This run uses the IHP SG13G2 PDK with a modified .lib file. The gates' delay, capacitance and power values were changed, so the results differ from those of the original IHP SG13G2. The other PDK files (.lef, .gds, wire RC) are unchanged.

[src/rtl/instr_fetch_unit.sv]
// Instruction fetch controller: owns the PC, reads instruction RAM, holds the word in IR
// and offers it to the decoder over valid/ready. Supports branch redirect and halt.
module instr_fetch_unit #(
  parameter int unsigned          ADDR_W   = 24,
  parameter int unsigned          DATA_W   = 24,
  parameter logic [ADDR_W-1:0]    RESET_PC = '0,
  parameter int unsigned          MEM_LAT  = 1
) (
  input  logic              clk,
  input  logic              rst,
  output logic              iram_read,
  output logic [ADDR_W-1:0] iram_addr,
  input  logic [DATA_W-1:0] iram_data,
  output logic [DATA_W-1:0] ir_out,
  output logic              ir_valid,
  input  logic              ir_ready,
  output logic [ADDR_W-1:0] pc_out,
  input  logic              branch_en,
  input  logic [ADDR_W-1:0] branch_addr,
  input  logic              halt
);

  localparam int unsigned CNT_W = (MEM_LAT > 1) ? $clog2(MEM_LAT) : 1;

  typedef enum logic [1:0] {S_IDLE, S_FETCH, S_HOLD, S_HALTED} state_t;

  state_t             r_state, w_next;
  logic [ADDR_W-1:0]  r_pc;
  logic [CNT_W-1:0]   r_cnt;
  logic               r_read, r_valid;
  logic [DATA_W-1:0]  r_ir;
  logic [ADDR_W-1:0]  r_pc_out;
  logic               w_cap, w_xfer, w_last;

  assign w_xfer = r_valid & ir_ready;
  assign w_last = (r_cnt == CNT_W'(MEM_LAT - 1));

  always_comb begin
    w_next = r_state;
    w_cap  = 1'b0;
    case (r_state)
      S_IDLE:   w_next = halt ? S_HALTED : S_FETCH;
      S_FETCH: begin
        if (halt) w_next = S_HALTED;
        else if (w_last) begin
          w_cap  = 1'b1;
          w_next = S_HOLD;
        end
      end
      S_HOLD:   if (w_xfer) w_next = halt ? S_HALTED : S_FETCH;
      S_HALTED: if (!halt) w_next = S_FETCH;
      default:  w_next = S_IDLE;
    endcase
    // A redirect overrides everything, including a completing read
    if (branch_en) begin
      w_next = halt ? S_HALTED : S_FETCH;
      w_cap  = 1'b0;
    end
  end

  always_ff @(posedge clk or posedge rst) begin
    if (rst) begin
      r_state  <= S_IDLE;
      r_pc     <= RESET_PC;
      r_cnt    <= '0;
      r_read   <= 1'b0;
      r_valid  <= 1'b0;
      r_ir     <= '0;
      r_pc_out <= '0;
    end else begin
      r_state <= w_next;
      r_read  <= (w_next == S_FETCH);

      if (branch_en)  r_pc <= branch_addr;
      else if (w_cap) r_pc <= r_pc + 1'b1;

      if (r_state == S_FETCH && w_next == S_FETCH && !branch_en) r_cnt <= r_cnt + 1'b1;
      else                                                      r_cnt <= '0;

      if (branch_en)   r_valid <= 1'b0;
      else if (w_cap)  r_valid <= 1'b1;
      else if (w_xfer) r_valid <= 1'b0;

      if (w_cap) begin
        r_ir     <= iram_data;
        r_pc_out <= r_pc;
      end
    end
  end

  assign iram_read = r_read;
  assign iram_addr = r_pc;
  assign ir_out    = r_ir;
  assign ir_valid  = r_valid;
  assign pc_out    = r_pc_out;

endmodule

[config.mk]
export PLATFORM = ihp-sg13g2
export DESIGN_NAME = instr_fetch_unit
export DESIGN_NICKNAME = d
export VERILOG_FILES = /design/src/rtl/instr_fetch_unit.sv
export SDC_FILE = /design/constraint.sdc
export NUM_CORES = 1
export LEC_CHECK = 0
export BUFFER_PORTS_ARGS = -buffer_cell sg13g2_buf_2
export CAP_MARGIN = 20
export CORE_MARGIN = 20
export CORE_UTILIZATION = 30
export DETAILED_ROUTE_END_ITERATION = 12
export HOLD_SLACK_MARGIN = 0.05
export LIB_FILES = /design/modified/sg13g2_stdcell_typ_1p20V_25C.lib
export PLACE_DENSITY = 0.62
export RECOVER_POWER = 100
export SLEW_MARGIN = 40
export SYNTH_ARGS = -nofsm -noshare
export SYNTH_HDL_FRONTEND = slang
export SYNTH_SLANG_ARGS = --single-unit
[constraint.sdc]
create_clock -name clk -period 3.1 [get_ports clk]
set_input_delay 0 -clock clk [delete_from_list [all_inputs] [get_ports clk]]
set_output_delay 0 -clock clk [all_outputs]
set_load 0.03 [all_outputs]
[ihp-sg13g2_excerpts/config.mk]
# Some lines of ihp-sg13g2/config.mk
# A value set with ?= is a default, which the design's own settings replace.
export DONT_USE_CELLS += \
sg13g2_lgcp_1 \
sg13g2_sighold \
sg13g2_slgcp_1 \
sg13g2_dfrbp_2
export IO_PLACER_V ?= Metal2
export IO_PLACER_H ?= Metal3
export MIN_ROUTING_LAYER    ?= Metal2
export MAX_ROUTING_LAYER    ?= Metal5
[ihp-sg13g2_excerpts/tech.lef]
# Some lines of ihp-sg13g2/lef/sg13g2_tech.lef
LAYER Metal1
  TYPE ROUTING ;
  DIRECTION HORIZONTAL ;
  PITCH 0.42 ;
  WIDTH 0.16 ;
END Metal1
LAYER Metal2
  TYPE ROUTING ;
  DIRECTION VERTICAL ;
  PITCH 0.48 ;
  WIDTH 0.20 ;
END Metal2
LAYER Metal3
  TYPE ROUTING ;
  DIRECTION HORIZONTAL ;
  PITCH 0.42 ;
  WIDTH 0.20 ;
END Metal3
LAYER Metal4
  TYPE ROUTING ;
  DIRECTION VERTICAL ;
  PITCH 0.48 ;
  WIDTH 0.20 ;
END Metal4
LAYER Metal5
  TYPE ROUTING ;
  DIRECTION HORIZONTAL ;
  PITCH 0.42 ;
  WIDTH 0.20 ;
END Metal5
# Some lines of ihp-sg13g2/lef/sg13g2_stdcell.lef
SITE CoreSite
  CLASS CORE ;
  SIZE 0.48 BY 3.78 ;
END CoreSite
[ihp-sg13g2_excerpts/setRC.tcl]
# Some lines of ihp-sg13g2/setRC.tcl
# kohm/um and pF/um, for estimates until the routed wires are extracted.
set_layer_rc -layer Metal2 -resistance 2.53519E-03 -capacitance 1.69121E-04
set_layer_rc -layer Metal3 -resistance 1.54329E-03 -capacitance 1.82832E-04
set_layer_rc -layer Metal4 -resistance 6.31424E-04 -capacitance 1.66454E-04
set_layer_rc -layer Metal5 -resistance 6.84051E-04 -capacitance 8.57431E-05
set_wire_rc -signal -resistance 2.07259E-03 -capacitance 1.73072E-04
set_wire_rc -clock -resistance 2.48603E-03 -capacitance 1.44812E-04
[ihp-sg13g2_excerpts/modified/cells.lib]
/* modified .lib: these are not the original PDK's values */
/* An excerpt, not the whole library; the values are the modified ones that the flow read. Cells:
   for some kinds of gate, the type with the most total area after synthesis of the first run. Some
   cells of the worst setup path after synthesis of the first run are included. Some of that path's
   arcs have their delay table, with only the index points near the path's slews and loads. Where
   several tables fit an arc's edges, the slowest sets its delay; tables that set no delay on this
   path are left out. The other tables are samples, cut to their first index points. Everything else
   is left out. */
/* /design/modified/sg13g2_stdcell_typ_1p20V_25C.lib (modified) */
library (sg13g2_stdcell_typ_1p20V_25C) {
  delay_model : table_lookup;
  capacitive_load_unit (1,pf);
  leakage_power_unit : "1pW";
  time_unit : "1ns";
  voltage_unit : "1V";
  input_threshold_pct_fall : 50;
  input_threshold_pct_rise : 50;
  nom_voltage : 1.2;
  output_threshold_pct_fall : 50;
  output_threshold_pct_rise : 50;
  slew_lower_threshold_pct_fall : 20;
  slew_lower_threshold_pct_rise : 20;
  slew_upper_threshold_pct_fall : 80;
  slew_upper_threshold_pct_rise : 80;
  power_lut_template (POWER_7x7ds1) {
    variable_1 : input_transition_time;
    variable_2 : total_output_net_capacitance;
  }
  lu_table_template (TIMING_DELAY_7x7ds1) {
    variable_1 : input_net_transition;
    variable_2 : total_output_net_capacitance;
  }
  power_lut_template (passive_POWER_7x1ds1) {
    variable_1 : input_transition_time;
  }
  cell (sg13g2_a21oi_1) {
    area : 9.072;
    cell_leakage_power : 165.992;
    pin (Y) {
      direction : "output";
      function : "!((A1*A2)+B1)";
      timing () {
        related_pin : "A1";
        timing_sense : negative_unate;
        timing_type : combinational;
        cell_rise (TIMING_DELAY_7x7ds1) {
          index_1 ("0.0186, 0.0966");
          index_2 ("0.001, 0.0234");
          values ( \
            "0.0450338, 0.171555", \
            "0.0697419, 0.202716" \
          );
        }
      }
    }
    pin (A1) {
      direction : "input";
      capacitance : 0.00289336;
    }
    pin (A2) {
      direction : "input";
      capacitance : 0.00292751;
    }
    pin (B1) {
      direction : "input";
      capacitance : 0.00276316;
    }
  }
  cell (sg13g2_and2_1) {
    area : 9.072;
    cell_leakage_power : 188.526;
    pin (X) {
      direction : "output";
      function : "(A*B)";
      timing () {
        related_pin : "A";
        timing_sense : positive_unate;
        timing_type : combinational;
        cell_rise (TIMING_DELAY_7x7ds1) {
          index_1 ("0.0186, 0.0966");
          index_2 ("0.001, 0.0234, 0.039");
          values ( \
            "0.08022, 0.163449, 0.21633", \
            "0.11917, 0.203576, 0.256365" \
          );
        }
      }
    }
    pin (A) {
      direction : "input";
      capacitance : 0.00236458;
    }
    pin (B) {
      direction : "input";
      capacitance : 0.00235859;
    }
  }
  cell (sg13g2_buf_1) {
    area : 7.2576;
    cell_leakage_power : 188.642;
    pin (X) {
      direction : "output";
      function : "A";
    }
    pin (A) {
      direction : "input";
      capacitance : 0.00208232;
    }
  }
  cell (sg13g2_buf_8) {
    area : 23.5872;
    pin (X) {
      direction : "output";
      function : "A";
      timing () {
        related_pin : "A";
        timing_sense : positive_unate;
        timing_type : combinational;
        cell_rise (TIMING_DELAY_7x7ds1) {
          index_1 ("0.174, 0.3294, 0.6408");
          index_2 ("0.001, 0.1872, 0.312");
          values ( \
            "0.106448, 0.17483, 0.214092", \
            "0.13846, 0.210858, 0.249802", \
            "0.182596, 0.263595, 0.301906" \
          );
        }
      }
    }
    pin (A) {
      direction : "input";
      capacitance : 0.00788052;
    }
  }
  cell (sg13g2_dfrbpq_1) {
    area : 48.9888;
    cell_leakage_power : 612.619;
    pin (Q) {
      direction : "output";
      function : "IQ";
      timing () {
        related_pin : "CLK";
        timing_sense : non_unate;
        timing_type : rising_edge;
        cell_rise (TIMING_DELAY_7x7ds1) {
          index_1 ("0.0186, 0.0966");
          index_2 ("0.039, 0.0648, 0.108");
          values ( \
            "0.251628, 0.319905, 0.43347", \
            "0.287977, 0.355914, 0.469554" \
          );
        }
      }
    }
    pin (CLK) {
      direction : "input";
      capacitance : 0.00246502;
      internal_power () {
        rise_power (passive_POWER_7x1ds1) {
          index_1 ("0.0186, 0.0966, 0.174");
          values ( \
            "0.0086165, 0.00831519, 0.00833578" \
          );
        }
      }
    }
    pin (D) {
      direction : "input";
      capacitance : 0.00126346;
    }
    pin (RESET_B) {
      direction : "input";
      capacitance : 0.00452713;
    }
    ff (IQ,IQN) {
      clear : "RESET_B'";
      clocked_on : "CLK";
      next_state : "D";
    }
  }
  cell (sg13g2_inv_1) {
    area : 5.4432;
    cell_leakage_power : 118.446;
    pin (Y) {
      direction : "output";
      function : "!(A)";
      timing () {
        related_pin : "A";
        timing_sense : negative_unate;
        timing_type : combinational;
        cell_rise (TIMING_DELAY_7x7ds1) {
          index_1 ("0.0186, 0.0966, 0.174");
          index_2 ("0.001, 0.0234, 0.039");
          values ( \
            "0.0211816, 0.0874438, 0.131981", \
            "0.0410284, 0.1312, 0.177512", \
            "0.0509431, 0.165861, 0.217574" \
          );
        }
      }
    }
    pin (A) {
      direction : "input";
      capacitance : 0.00255203;
    }
  }
  cell (sg13g2_mux2_1) {
    area : 18.144;
    cell_leakage_power : 359.655;
    pin (X) {
      direction : "output";
      function : "(!S*A0)+(S*A1)";
      timing () {
        related_pin : "A0";
        timing_sense : positive_unate;
        timing_type : combinational;
        cell_rise (TIMING_DELAY_7x7ds1) {
          index_1 ("0.0186, 0.0966, 0.174");
          index_2 ("0.001, 0.0234, 0.039");
          values ( \
            "0.117421, 0.222382, 0.288357", \
            "0.170204, 0.27566, 0.341778", \
            "0.206123, 0.312905, 0.379236" \
          );
        }
      }
      internal_power () {
        related_pin : "S";
        rise_power (POWER_7x7ds1) {
          index_1 ("0.0186, 0.0966");
          index_2 ("0.001, 0.0234, 0.039");
          values ( \
            "0.00535529, 0.00557985, 0.00559607", \
            "0.0053014, 0.00551457, 0.00554903" \
          );
        }
      }
    }
    pin (A0) {
      direction : "input";
      capacitance : 0.00297519;
    }
    pin (A1) {
      direction : "input";
      capacitance : 0.00308653;
    }
    pin (S) {
      direction : "input";
      capacitance : 0.00540383;
    }
  }
  cell (sg13g2_nand2_1) {
    area : 7.2576;
    cell_leakage_power : 152.742;
    pin (Y) {
      direction : "output";
      function : "!(A*B)";
      internal_power () {
        related_pin : "B";
        rise_power (POWER_7x7ds1) {
          index_1 ("0.0186, 0.0966");
          index_2 ("0.001, 0.0234, 0.039");
          values ( \
            "0.00120843, 0.00129983, 0.00128454", \
            "0.00111393, 0.0012155, 0.00121872" \
          );
        }
      }
    }
    pin (A) {
      direction : "input";
      capacitance : 0.00282821;
    }
    pin (B) {
      direction : "input";
      capacitance : 0.00291856;
    }
  }
  cell (sg13g2_nand4_1) {
    area : 10.8864;
    pin (Y) {
      direction : "output";
      function : "!(A*B*C*D)";
      timing () {
        related_pin : "C";
        timing_sense : negative_unate;
        timing_type : combinational;
        cell_fall (TIMING_DELAY_7x7ds1) {
          index_1 ("0.0186, 0.0966, 0.174, 0.3294");
          index_2 ("0.001, 0.0234");
          values ( \
            "0.0981952, 0.318821", \
            "0.130002, 0.356006", \
            "0.152226, 0.388331", \
            "0.185054, 0.446389" \
          );
        }
      }
    }
    pin (A) {
      direction : "input";
      capacitance : 0.00281361;
    }
    pin (B) {
      direction : "input";
      capacitance : 0.00295013;
    }
    pin (C) {
      direction : "input";
      capacitance : 0.00296849;
    }
    pin (D) {
      direction : "input";
      capacitance : 0.00293935;
    }
  }
  cell (sg13g2_nor2b_1) {
    area : 9.072;
    cell_leakage_power : 286.568;
    pin (Y) {
      direction : "output";
      function : "!(A+!B_N)";
    }
    pin (A) {
      direction : "input";
      capacitance : 0.00306965;
    }
    pin (B_N) {
      direction : "input";
      capacitance : 0.00237923;
    }
  }
  cell (sg13g2_nor4_2) {
    area : 21.7728;
    pin (Y) {
      direction : "output";
      function : "!(A+B+C+D)";
      timing () {
        related_pin : "C";
        timing_sense : negative_unate;
        timing_type : combinational;
        cell_rise (TIMING_DELAY_7x7ds1) {
          index_1 ("0.174, 0.3294, 0.6408");
          index_2 ("0.001, 0.0468");
          values ( \
            "0.18089, 0.575345", \
            "0.212392, 0.643261", \
            "0.254112, 0.766195" \
          );
        }
      }
    }
    pin (A) {
      direction : "input";
      capacitance : 0.00604682;
    }
    pin (B) {
      direction : "input";
      capacitance : 0.00600302;
    }
    pin (C) {
      direction : "input";
      capacitance : 0.00595566;
    }
    pin (D) {
      direction : "input";
      capacitance : 0.00581067;
    }
  }
  cell (sg13g2_o21ai_1) {
    area : 9.072;
    cell_leakage_power : 176.03;
    pin (Y) {
      direction : "output";
      function : "!((A1+A2)*B1)";
      timing () {
        related_pin : "A2";
        timing_sense : negative_unate;
        timing_type : combinational;
        cell_rise (TIMING_DELAY_7x7ds1) {
          index_1 ("0.0186, 0.0966");
          index_2 ("0.001, 0.0234");
          values ( \
            "0.0497112, 0.183909", \
            "0.0747128, 0.214193" \
          );
        }
      }
    }
    pin (A1) {
      direction : "input";
      capacitance : 0.00313554;
    }
    pin (A2) {
      direction : "input";
      capacitance : 0.00310676;
    }
    pin (B1) {
      direction : "input";
      capacitance : 0.00298496;
    }
  }
  cell (sg13g2_or3_1) {
    area : 12.7008;
    cell_leakage_power : 323.096;
    pin (X) {
      direction : "output";
      function : "(A+B+C)";
      timing () {
        related_pin : "A";
        timing_sense : positive_unate;
        timing_type : combinational;
        cell_rise (TIMING_DELAY_7x7ds1) {
          index_1 ("0.0186, 0.0966, 0.174");
          index_2 ("0.001, 0.0234, 0.039");
          values ( \
            "0.0871511, 0.178466, 0.237474", \
            "0.142347, 0.234194, 0.293148", \
            "0.179873, 0.273194, 0.332097" \
          );
        }
      }
    }
    pin (A) {
      direction : "input";
      capacitance : 0.002698;
    }
    pin (B) {
      direction : "input";
      capacitance : 0.00262874;
    }
    pin (C) {
      direction : "input";
      capacitance : 0.0024992;
    }
  }
  cell (sg13g2_xor2_1) {
    area : 14.5152;
    cell_leakage_power : 447.257;
    pin (X) {
      direction : "output";
      function : "(A^B)";
      timing () {
        related_pin : "B";
        timing_sense : positive_unate;
        timing_type : combinational;
        when : "!A";
        cell_fall (TIMING_DELAY_7x7ds1) {
          index_1 ("0.0966, 0.174, 0.3294");
          index_2 ("0.001, 0.0234");
          values ( \
            "0.167145, 0.260056", \
            "0.198815, 0.294063", \
            "0.243715, 0.343612" \
          );
        }
      }
    }
    pin (A) {
      direction : "input";
      capacitance : 0.00511329;
    }
    pin (B) {
      direction : "input";
      capacitance : 0.00457069;
    }
  }
}
# results with the modified .lib
* Use of the excerpt's cells after synthesis of the first run *
instances and area
  library cell      count  area of all instances (sq um)
  dfrbpq_1          76     3723.1
  mux2_1            49     889.1
  nand2_1           33     239.5
  o21ai_1           23     208.7
  xor2_1            13     188.7
  nand4_1           8      87.1
  or3_1             6      76.2
  buf_1             10     72.6
  nor2b_1           6      54.4
  and2_1            3      27.2
  buf_8             1      23.6
  nor4_2            1      21.8
  a21oi_1           2      18.1
  inv_1             3      16.3
  other types (15)  37     395.5
  all cells         271    6042.0

* Worst setup path after synthesis of the first run, arc by arc *
Ideal clock, no wire load.

launch
  kind = register -> register
  launch clock arrival = 0.0000 ns

arcs
  library cell  arc       edge in and out  input slew (ns)  fanout  output load (pF)  arc delay (ns)
  dfrbpq_1      CLK -> Q  rise -> rise     0.0000           6       0.0470            0.2641
  nand4_1       C -> Y    rise -> fall     0.1876           2       0.0089            0.2393
  nor4_2        C -> Y    fall -> rise     0.1919           5       0.0202            0.3520
  buf_8         A -> X    rise -> rise     0.3313           10      0.0346            0.1518
  nand4_1       C -> Y    rise -> fall     0.0399           1       0.0045            0.1416
  xor2_1        B -> X    fall -> fall     0.1365           1       0.0029            0.1916
  o21ai_1       A2 -> Y   fall -> rise     0.0880           1       0.0012            0.0735

at the end point
  arrival = 1.4138 ns
  required time = 2.9805 ns
  slack = 1.5666 ns

# results with the modified .lib
==> run summary, run 1 <==
Root cell of the clock tree -> buf_8
Mean post-synth cell area -> 22.3 um2
Gr ovfl total -> 0
Syn Inst Count -> 271
CP endpoint kind -> flip-flop
Final WS setup -> 0.921 ns
Placement Cell Area -> 7270 um2
Synth Register Bits -> 76
Slew of the pin with the lowest slew margin -> 0.901 ns
Synth top area share -> 61.6%
Layout Nets -> 536
Cell taking the most area after synthesis -> dfrbpq_1
Clock net sink count -> 76
Fillcell total -> 1118
Final instance area -> 8750 um2
Wire per inst -> 29.6 um
Warnings, synthesis -> 1
Tapcell Cnt -> 0
Slew headroom -> 64.1%
Crit path max fanout -> 7
Routed wl Metal4 -> 146 um
DR iter-0 viols -> 69
Status -> finished, violations left
Worst Path Buf+Inv -> 0
Metal3 wire length -> 6430 um
Clock slew at reported path FFs -> 0.02 ns
Post-synth cell types -> 29
DRC -> 0
Final Cycle Share -> 70.3%
Max Transition Viols Final -> 0
Chip height -> 182 um
Share of cells above drive strength 1 -> 14.6%
Fmax -> 459 MHz
Starting density of the core -> 31.4%
Pwr dens -> 281 nW/um2
Clk_skew -> 0.00529 ns
Vias -> 2726
Setup WS pre-CTS -> 1.29 ns
Count leader, synth -> dfrbpq_1
Critical-path cell list -> nand4_1, nor4_1, nand2_1, o21ai_1, nand3_1
TritonCTS clock tree -> built
Power Total -> 2.46 mW
Routed wire length -> 14300 um
Required time worst endpoint -> 3.22 ns
Clk Latency, worst-skew pair -> 0.25 ns
First-pass GRT wire length -> 21500 um
Crit-path slowest cell -> nor4_1
Most used DFF post-synth -> dfrbpq_1
Maxcap violations -> 0
Largest net degree at the start of global routing -> 17
Worst vdd ir -> 0.00285 V
Postcts setup bufs -> 0
Post-synth top cells -> dfrbpq_1, mux2_1, nand2_1
Vias in the first global route -> 2865
I/O pin total -> 127
Total negative setup slack -> 0 ns
Top Family by Delay on Critical Path -> simple AND/OR/NAND/NOR gates
Max-fanout violation count -> 1
WP data arrival -> 2.30 ns
Via-per-instance ratio -> 5.62
Gr usage total -> 5.89%
GP Congestion -> 0.547
Failing checks -> fanout limit
HP Class -> input port to flip-flop
ANT nets after route -> 0
Area Overhead vs Synth -> 44.8%
Setup violators final -> 0
IO buf count -> 126
Die area -> 33100 um2
Startpoint types -> flip-flop
Critical Setup Path Class -> flip-flop to flip-flop
# H-tree levels -> 4
Diode count -> 0
Seq/Total Area, Yosys -> 61.6%
Post-CTS resize count -> 0
Cell Rows -> 36
DP HPWL -> 10500 um
Period minus WS final -> 2.18 ns
Antenna violations before repair -> 0
Syn nets -> 324
Unrepaired setup endpoints after global routing -> no
WL Metal2 -> 7770 um
P_leak -> 1630 nW
Synth top area cells -> dfrbpq_1, mux2_1, nand2_1
CTS Buf Count -> 17
CP max stage delay -> 0.79 ns
Synthesized area -> 6040 um2
Core area -> 19300 um2
Worst Hold Margin -> 0.0856 ns
Final hold violations -> 0
1st-pass router iterations -> 4
CTS Hold Bufs -> 53
Die Wd -> 182 um
Longest Clk Path Bufs -> 2
## layout by cell type, fill, tap and decap left out
master	count
or3_1	6
nand2b_1	2
nor2b_1	6
nand2_1	34
nor4_1	1
nor2b_2	1
nor2_1	3
and2_1	3
nand4_1	8
nor3_1	1
buf_1	100
a21o_1	1
nand3b_1	1
buf_16	16
o21ai_1	23
nor3_2	1
xnor2_1	5
xor2_1	13
dfrbpq_1	76
or2_1	2
a21oi_1	2
nand3_1	15
buf_2	52
inv_1	7
and3_1	2
dlygate4sd3_1	53
and4_1	1
mux2_1	49
buf_8	1
## path summary, 6_finish.rpt
kind                       slack, ns                      from  cells after the start                        end
setup reg to reg                0.92  iram_addr[2]$_DFFE_PP0P_                      5  iram_addr[21]$_DFFE_PP0P_
hold reg to reg                 0.32      ir_valid$_DFFE_PP0P_                      2       ir_valid$_DFFE_PP0P_
hold / removal                  0.09                 branch_en                      3  iram_addr[16]$_DFFE_PP0P_
min in group asynchronous       0.39                       rst                      3     ir_out[18]$_DFFE_PP0P_
setup / recovery                0.92  iram_addr[2]$_DFFE_PP0P_                      5  iram_addr[21]$_DFFE_PP0P_
max in group asynchronous       2.10                       rst                      6       r_state[1]$_DFF_PP0_
## power breakdown
part           total, mW  internal, mW  switching (mW)
sequential          1.30          1.22          0.0771
clock              0.718         0.410           0.306
combinational      0.437         0.123           0.313
total               2.46          1.76           0.697
## registers in the layout, indices dropped and copies added (netlist names)
register	count
iram_addr	24
pc_out	24
ir_out	24
ir_valid	1
iram_read	1
r_state	2
## area by class of cell
type / count / area [um2] / area share (%)
Clock inverter: 4 / 21.8 / 0.249
Timing Repair Buffer: 205 / 2060 / 23.6
Inverter: 3 / 16.3 / 0.187
Clock buffer: 17 / 749 / 8.56
Sequential cell: 76 / 3720 / 42.5
Multi-Input combinational cell: 180 / 2180 / 24.9
## per-layer routing
metal	global-route usage (%)	vias to the layer above	share of wire (%)
Metal3	9.47	30	45
Metal2	14.6	1265	54
Metal4	0.0946	0	1.0
Metal1	-	1431	-
Metal5	0	-	0
## worst reg2reg max path, stage delays in order, from the launching register on
cell	delay, ns
dfrbpq_1	0.22
nand4_1	0.20
nor4_1	0.79
nand2_1	0.57
o21ai_1	0.17
nand3_1	0.11
## cells by family after synthesis
kind of cell	after synthesis	share of synthesized area (%)
DFF	76	61.6
AOI/OAI and AO/OA	26	3.96
and+or+nand+nor	87	13.4
buffers and inverters	15	2.01
muxes	49	14.7
xor gates and xnor gates	18	4.32
## metrics by stage
step | instances | util (%)
floorplan | 271 | -
global placement | 411 | 37.7
detailed placement | 411 | 37.7
CTS | 485 | 46.2
global route | 485 | 45.4
finish | 485 | 45.4
(Power assumes the default switching activity.)
==> run 2, diff against run 1 <==
==> constraint.sdc (replaced) <==
create_clock -name clk -period 2.1 [get_ports clk]
set_input_delay 0 -clock clk [delete_from_list [all_inputs] [get_ports clk]]
set_output_delay 0 -clock clk [all_outputs]
set_load 0.03 [all_outputs]
# results with the modified .lib
==> run 2 against run 1 <==
Net effect: the run still ends with fanout limit unresolved; register-to-register slack worse by 0.62 ns; via count decreased by 0.62%; first-iteration DRC count increased by 75%; critical path type unchanged.
==> run summary, run 2 (synthesis results as in run 1) <==
Longest Clk Path Bufs -> 2 (unchanged)
GP Congestion -> 0.549 (+0.27%)
Final Cycle Share -> 85.4% (+15 points)
TritonCTS clock tree -> built
Critical Setup Path Class -> flip-flop to flip-flop
Int Power -> 2.60 mW (+48%)
Chip height -> 182 um (unchanged)
Final WS setup -> 0.306 ns (-0.615 ns)
1st-pass router iterations -> 4 (unchanged)
Fmax -> 557 MHz (+21%)
Setup WS pre-CTS -> 0.362 ns (-0.931 ns)
NetSw -> 1.02 mW (+46%)
Top layer in use -> Metal4
Gr ovfl total -> 0 (unchanged)
DP HPWL -> 10800 um (+3.2%)
Wire per inst -> 28.5 um (-3.6%)
Largest net degree at the start of global routing -> 17 (unchanged)
WP data arrival -> 1.92 ns (-0.38 ns)
Placed cell count -> 417 (+1.5%)
Final hold violations -> 0 (unchanged)
Metal3 wire length -> 6300 um (-2.1%)
Root cell of the clock tree -> buf_8
Failing checks -> fanout limit
Period minus WS final -> 1.79 ns (-0.385 ns)
Clk Latency, worst-skew pair -> 0.25 ns (about the same)
Tapcell Cnt -> 0 (unchanged)
Via-per-instance ratio -> 5.53 (-1.6%)
Routed wire length -> 14000 um (-2.6%)
Slew headroom -> 81.6% (+18 points)
Area Overhead vs Synth -> 45.5%
Unrepaired setup endpoints after global routing -> no
Flop pwr share -> 53.1% (about the same)
Startpoint types -> flip-flop
Maxcap violations -> 0 (unchanged)
DR iter-0 viols -> 121 (+75%)
Routed wl Metal4 -> 90 um (-38%)
Starting density of the core -> 31.4% (unchanged)
Slew of the pin with the lowest slew margin -> 0.461 ns (-0.440 ns)
Share of cells above drive strength 1 -> 14.7% (+0.055 points)
Fillcell total -> 1113 (-0.45%)
Final instance area -> 8790 um2 (+0.44%)
HP Class -> input port to flip-flop
ANT nets after route -> 0 (unchanged)
Cell Rows -> 36 (unchanged)
Max Transition Viols Final -> 0 (unchanged)
Footprint of the multi-input gates -> 2190 um2 (+0.50%)
WL Metal2 -> 7570 um (-2.5%)
Crit path max fanout -> 8 (+1)
Non-Filler Instances -> 490 (+1.0%)
Placement Cell Area -> 7320 um2 (+0.75%)
DRC -> 0 (unchanged)
Diode count -> 0 (unchanged)
Core area -> 19300 um2 (unchanged)
Vias in the first global route -> 2918 (+1.8%)
Clock slew at reported path FFs -> 0.02 ns (about the same)
Clock net sink count -> 76 (unchanged)
CTS Buf Count -> 17 (unchanged)
Post-layout util -> 45.6% (+0.20 points)
Gr usage total -> 5.85% (-0.041 points)
Die Wd -> 182 um (unchanged)
Max-fanout violation count -> 1 (unchanged)
P_leak -> 1620 nW (-0.48%)
IO buf count -> 126 (unchanged)
Pwr dens -> 411 nW/um2 (+46%)
Vias -> 2709 (-0.62%)
Total negative setup slack -> 0 ns (unchanged)
Die area -> 33100 um2 (unchanged)
FF/Latch Area -> 3720 um2 (unchanged)
CP endpoint kind -> flip-flop
Clock share of power -> 29.0% (-0.2 points)
Status -> finished, violations left
Layout Nets -> 541 (+0.93%)
First-pass GRT wire length -> 21300 um (-0.94%)
Net Sw Frac -> 28.1% (-0.25 points)
Combinational share of power -> 17.8% (about the same)
Clk_skew -> 0.00490 ns (-0.000391 ns)
I/O pin total -> 127 (unchanged)
Setup violators final -> 0 (unchanged)
Antenna violations before repair -> 0 (unchanged)
Leading cell type in the layout, fill and taps excluded -> buf_1
# H-tree levels -> 4 (unchanged)
Commonest non-fill, non-tap cells in the layout -> buf_1, dfrbpq_1, dlygate4sd3_1, buf_2, mux2_1
Required time worst endpoint -> 2.22 ns (-1.00 ns)
Worst vdd ir -> 0.0108 V (+280%)
-- run 2: cell count changes in the layout (fill, tap and decap cells not counted) --
cell,delta
dlygate4sd3_1,-1
nor4_2,+1
buf_1,+6
nor4_1,-1
-- run 2: stage by stage --
step | hold slack (ns) | power (mW)
2_1_floorplan | 0.0974 | 2.33
3_3_place_gp | 0.160 | 2.58
3_5_place_dp | 0.160 | 2.59
4_1_cts | 0.0861 | 3.70
5_1_grt | 0.0964 | 3.80
6_report | 0.0828 | 3.61
-- run 2: what timing repair did --
action,in CTS,in global routing
endpoints found under the hold margin,55,0
hold buffers,52,0
gates resized for setup,0,0
setup buffers,0,0
-- run 2: path summary, 6_finish.rpt --
path                                       from                   endpoint  slack [ns]  cells after the start
min reg2reg                ir_valid$_DFFE_PP0P_       ir_valid$_DFFE_PP0P_        0.33                      2
min                                   branch_en  iram_addr[19]$_DFFE_PP0P_        0.08                      4
min in group asynchronous                   rst     ir_out[17]$_DFFE_PP0P_        0.40                      3
max reg2reg                r_state[1]$_DFF_PP0_     ir_out[20]$_DFFE_PP0P_        0.31                      5
max in group asynchronous                   rst   iram_addr[0]$_DFFE_PP0P_        1.11                      6
max                        r_state[1]$_DFF_PP0_     ir_out[20]$_DFFE_PP0P_        0.31                      5
-- run 2: metal layers --
metal,track usage (%),up-vias
Metal5,0,-
Metal4,0,0
Metal3,9.56,14
Metal2,14.4,1249
Metal1,-,1446
-- run 2: layout make-up --
class                           count  area share, %
Inverter                            3          0.186
Sequential cell                    76           42.4
Clock buffer                       17           8.53
Timing Repair Buffer              210           23.8
Multi-Input combinational cell    180           24.9
Clock inverter                      4          0.248
-- run 2: power by group through the flow --
stage               clock network, mW  logic [mW]  registers [mW]
floorplan                           0       0.146            2.18
global placement                    0       0.653            1.93
detailed placement                  0       0.654            1.94
CTS                              1.08       0.692            1.93
global route                     1.14       0.706            1.95
finish                           1.05       0.644            1.92
-- run 2: critical path: stages, from the launching register on --
cell and delay (ns):
dfrbpq_1 0.16, nand2b_1 0.22, nor3_2 0.46, buf_1 0.25
buf_1 0.24, mux2_1 0.33
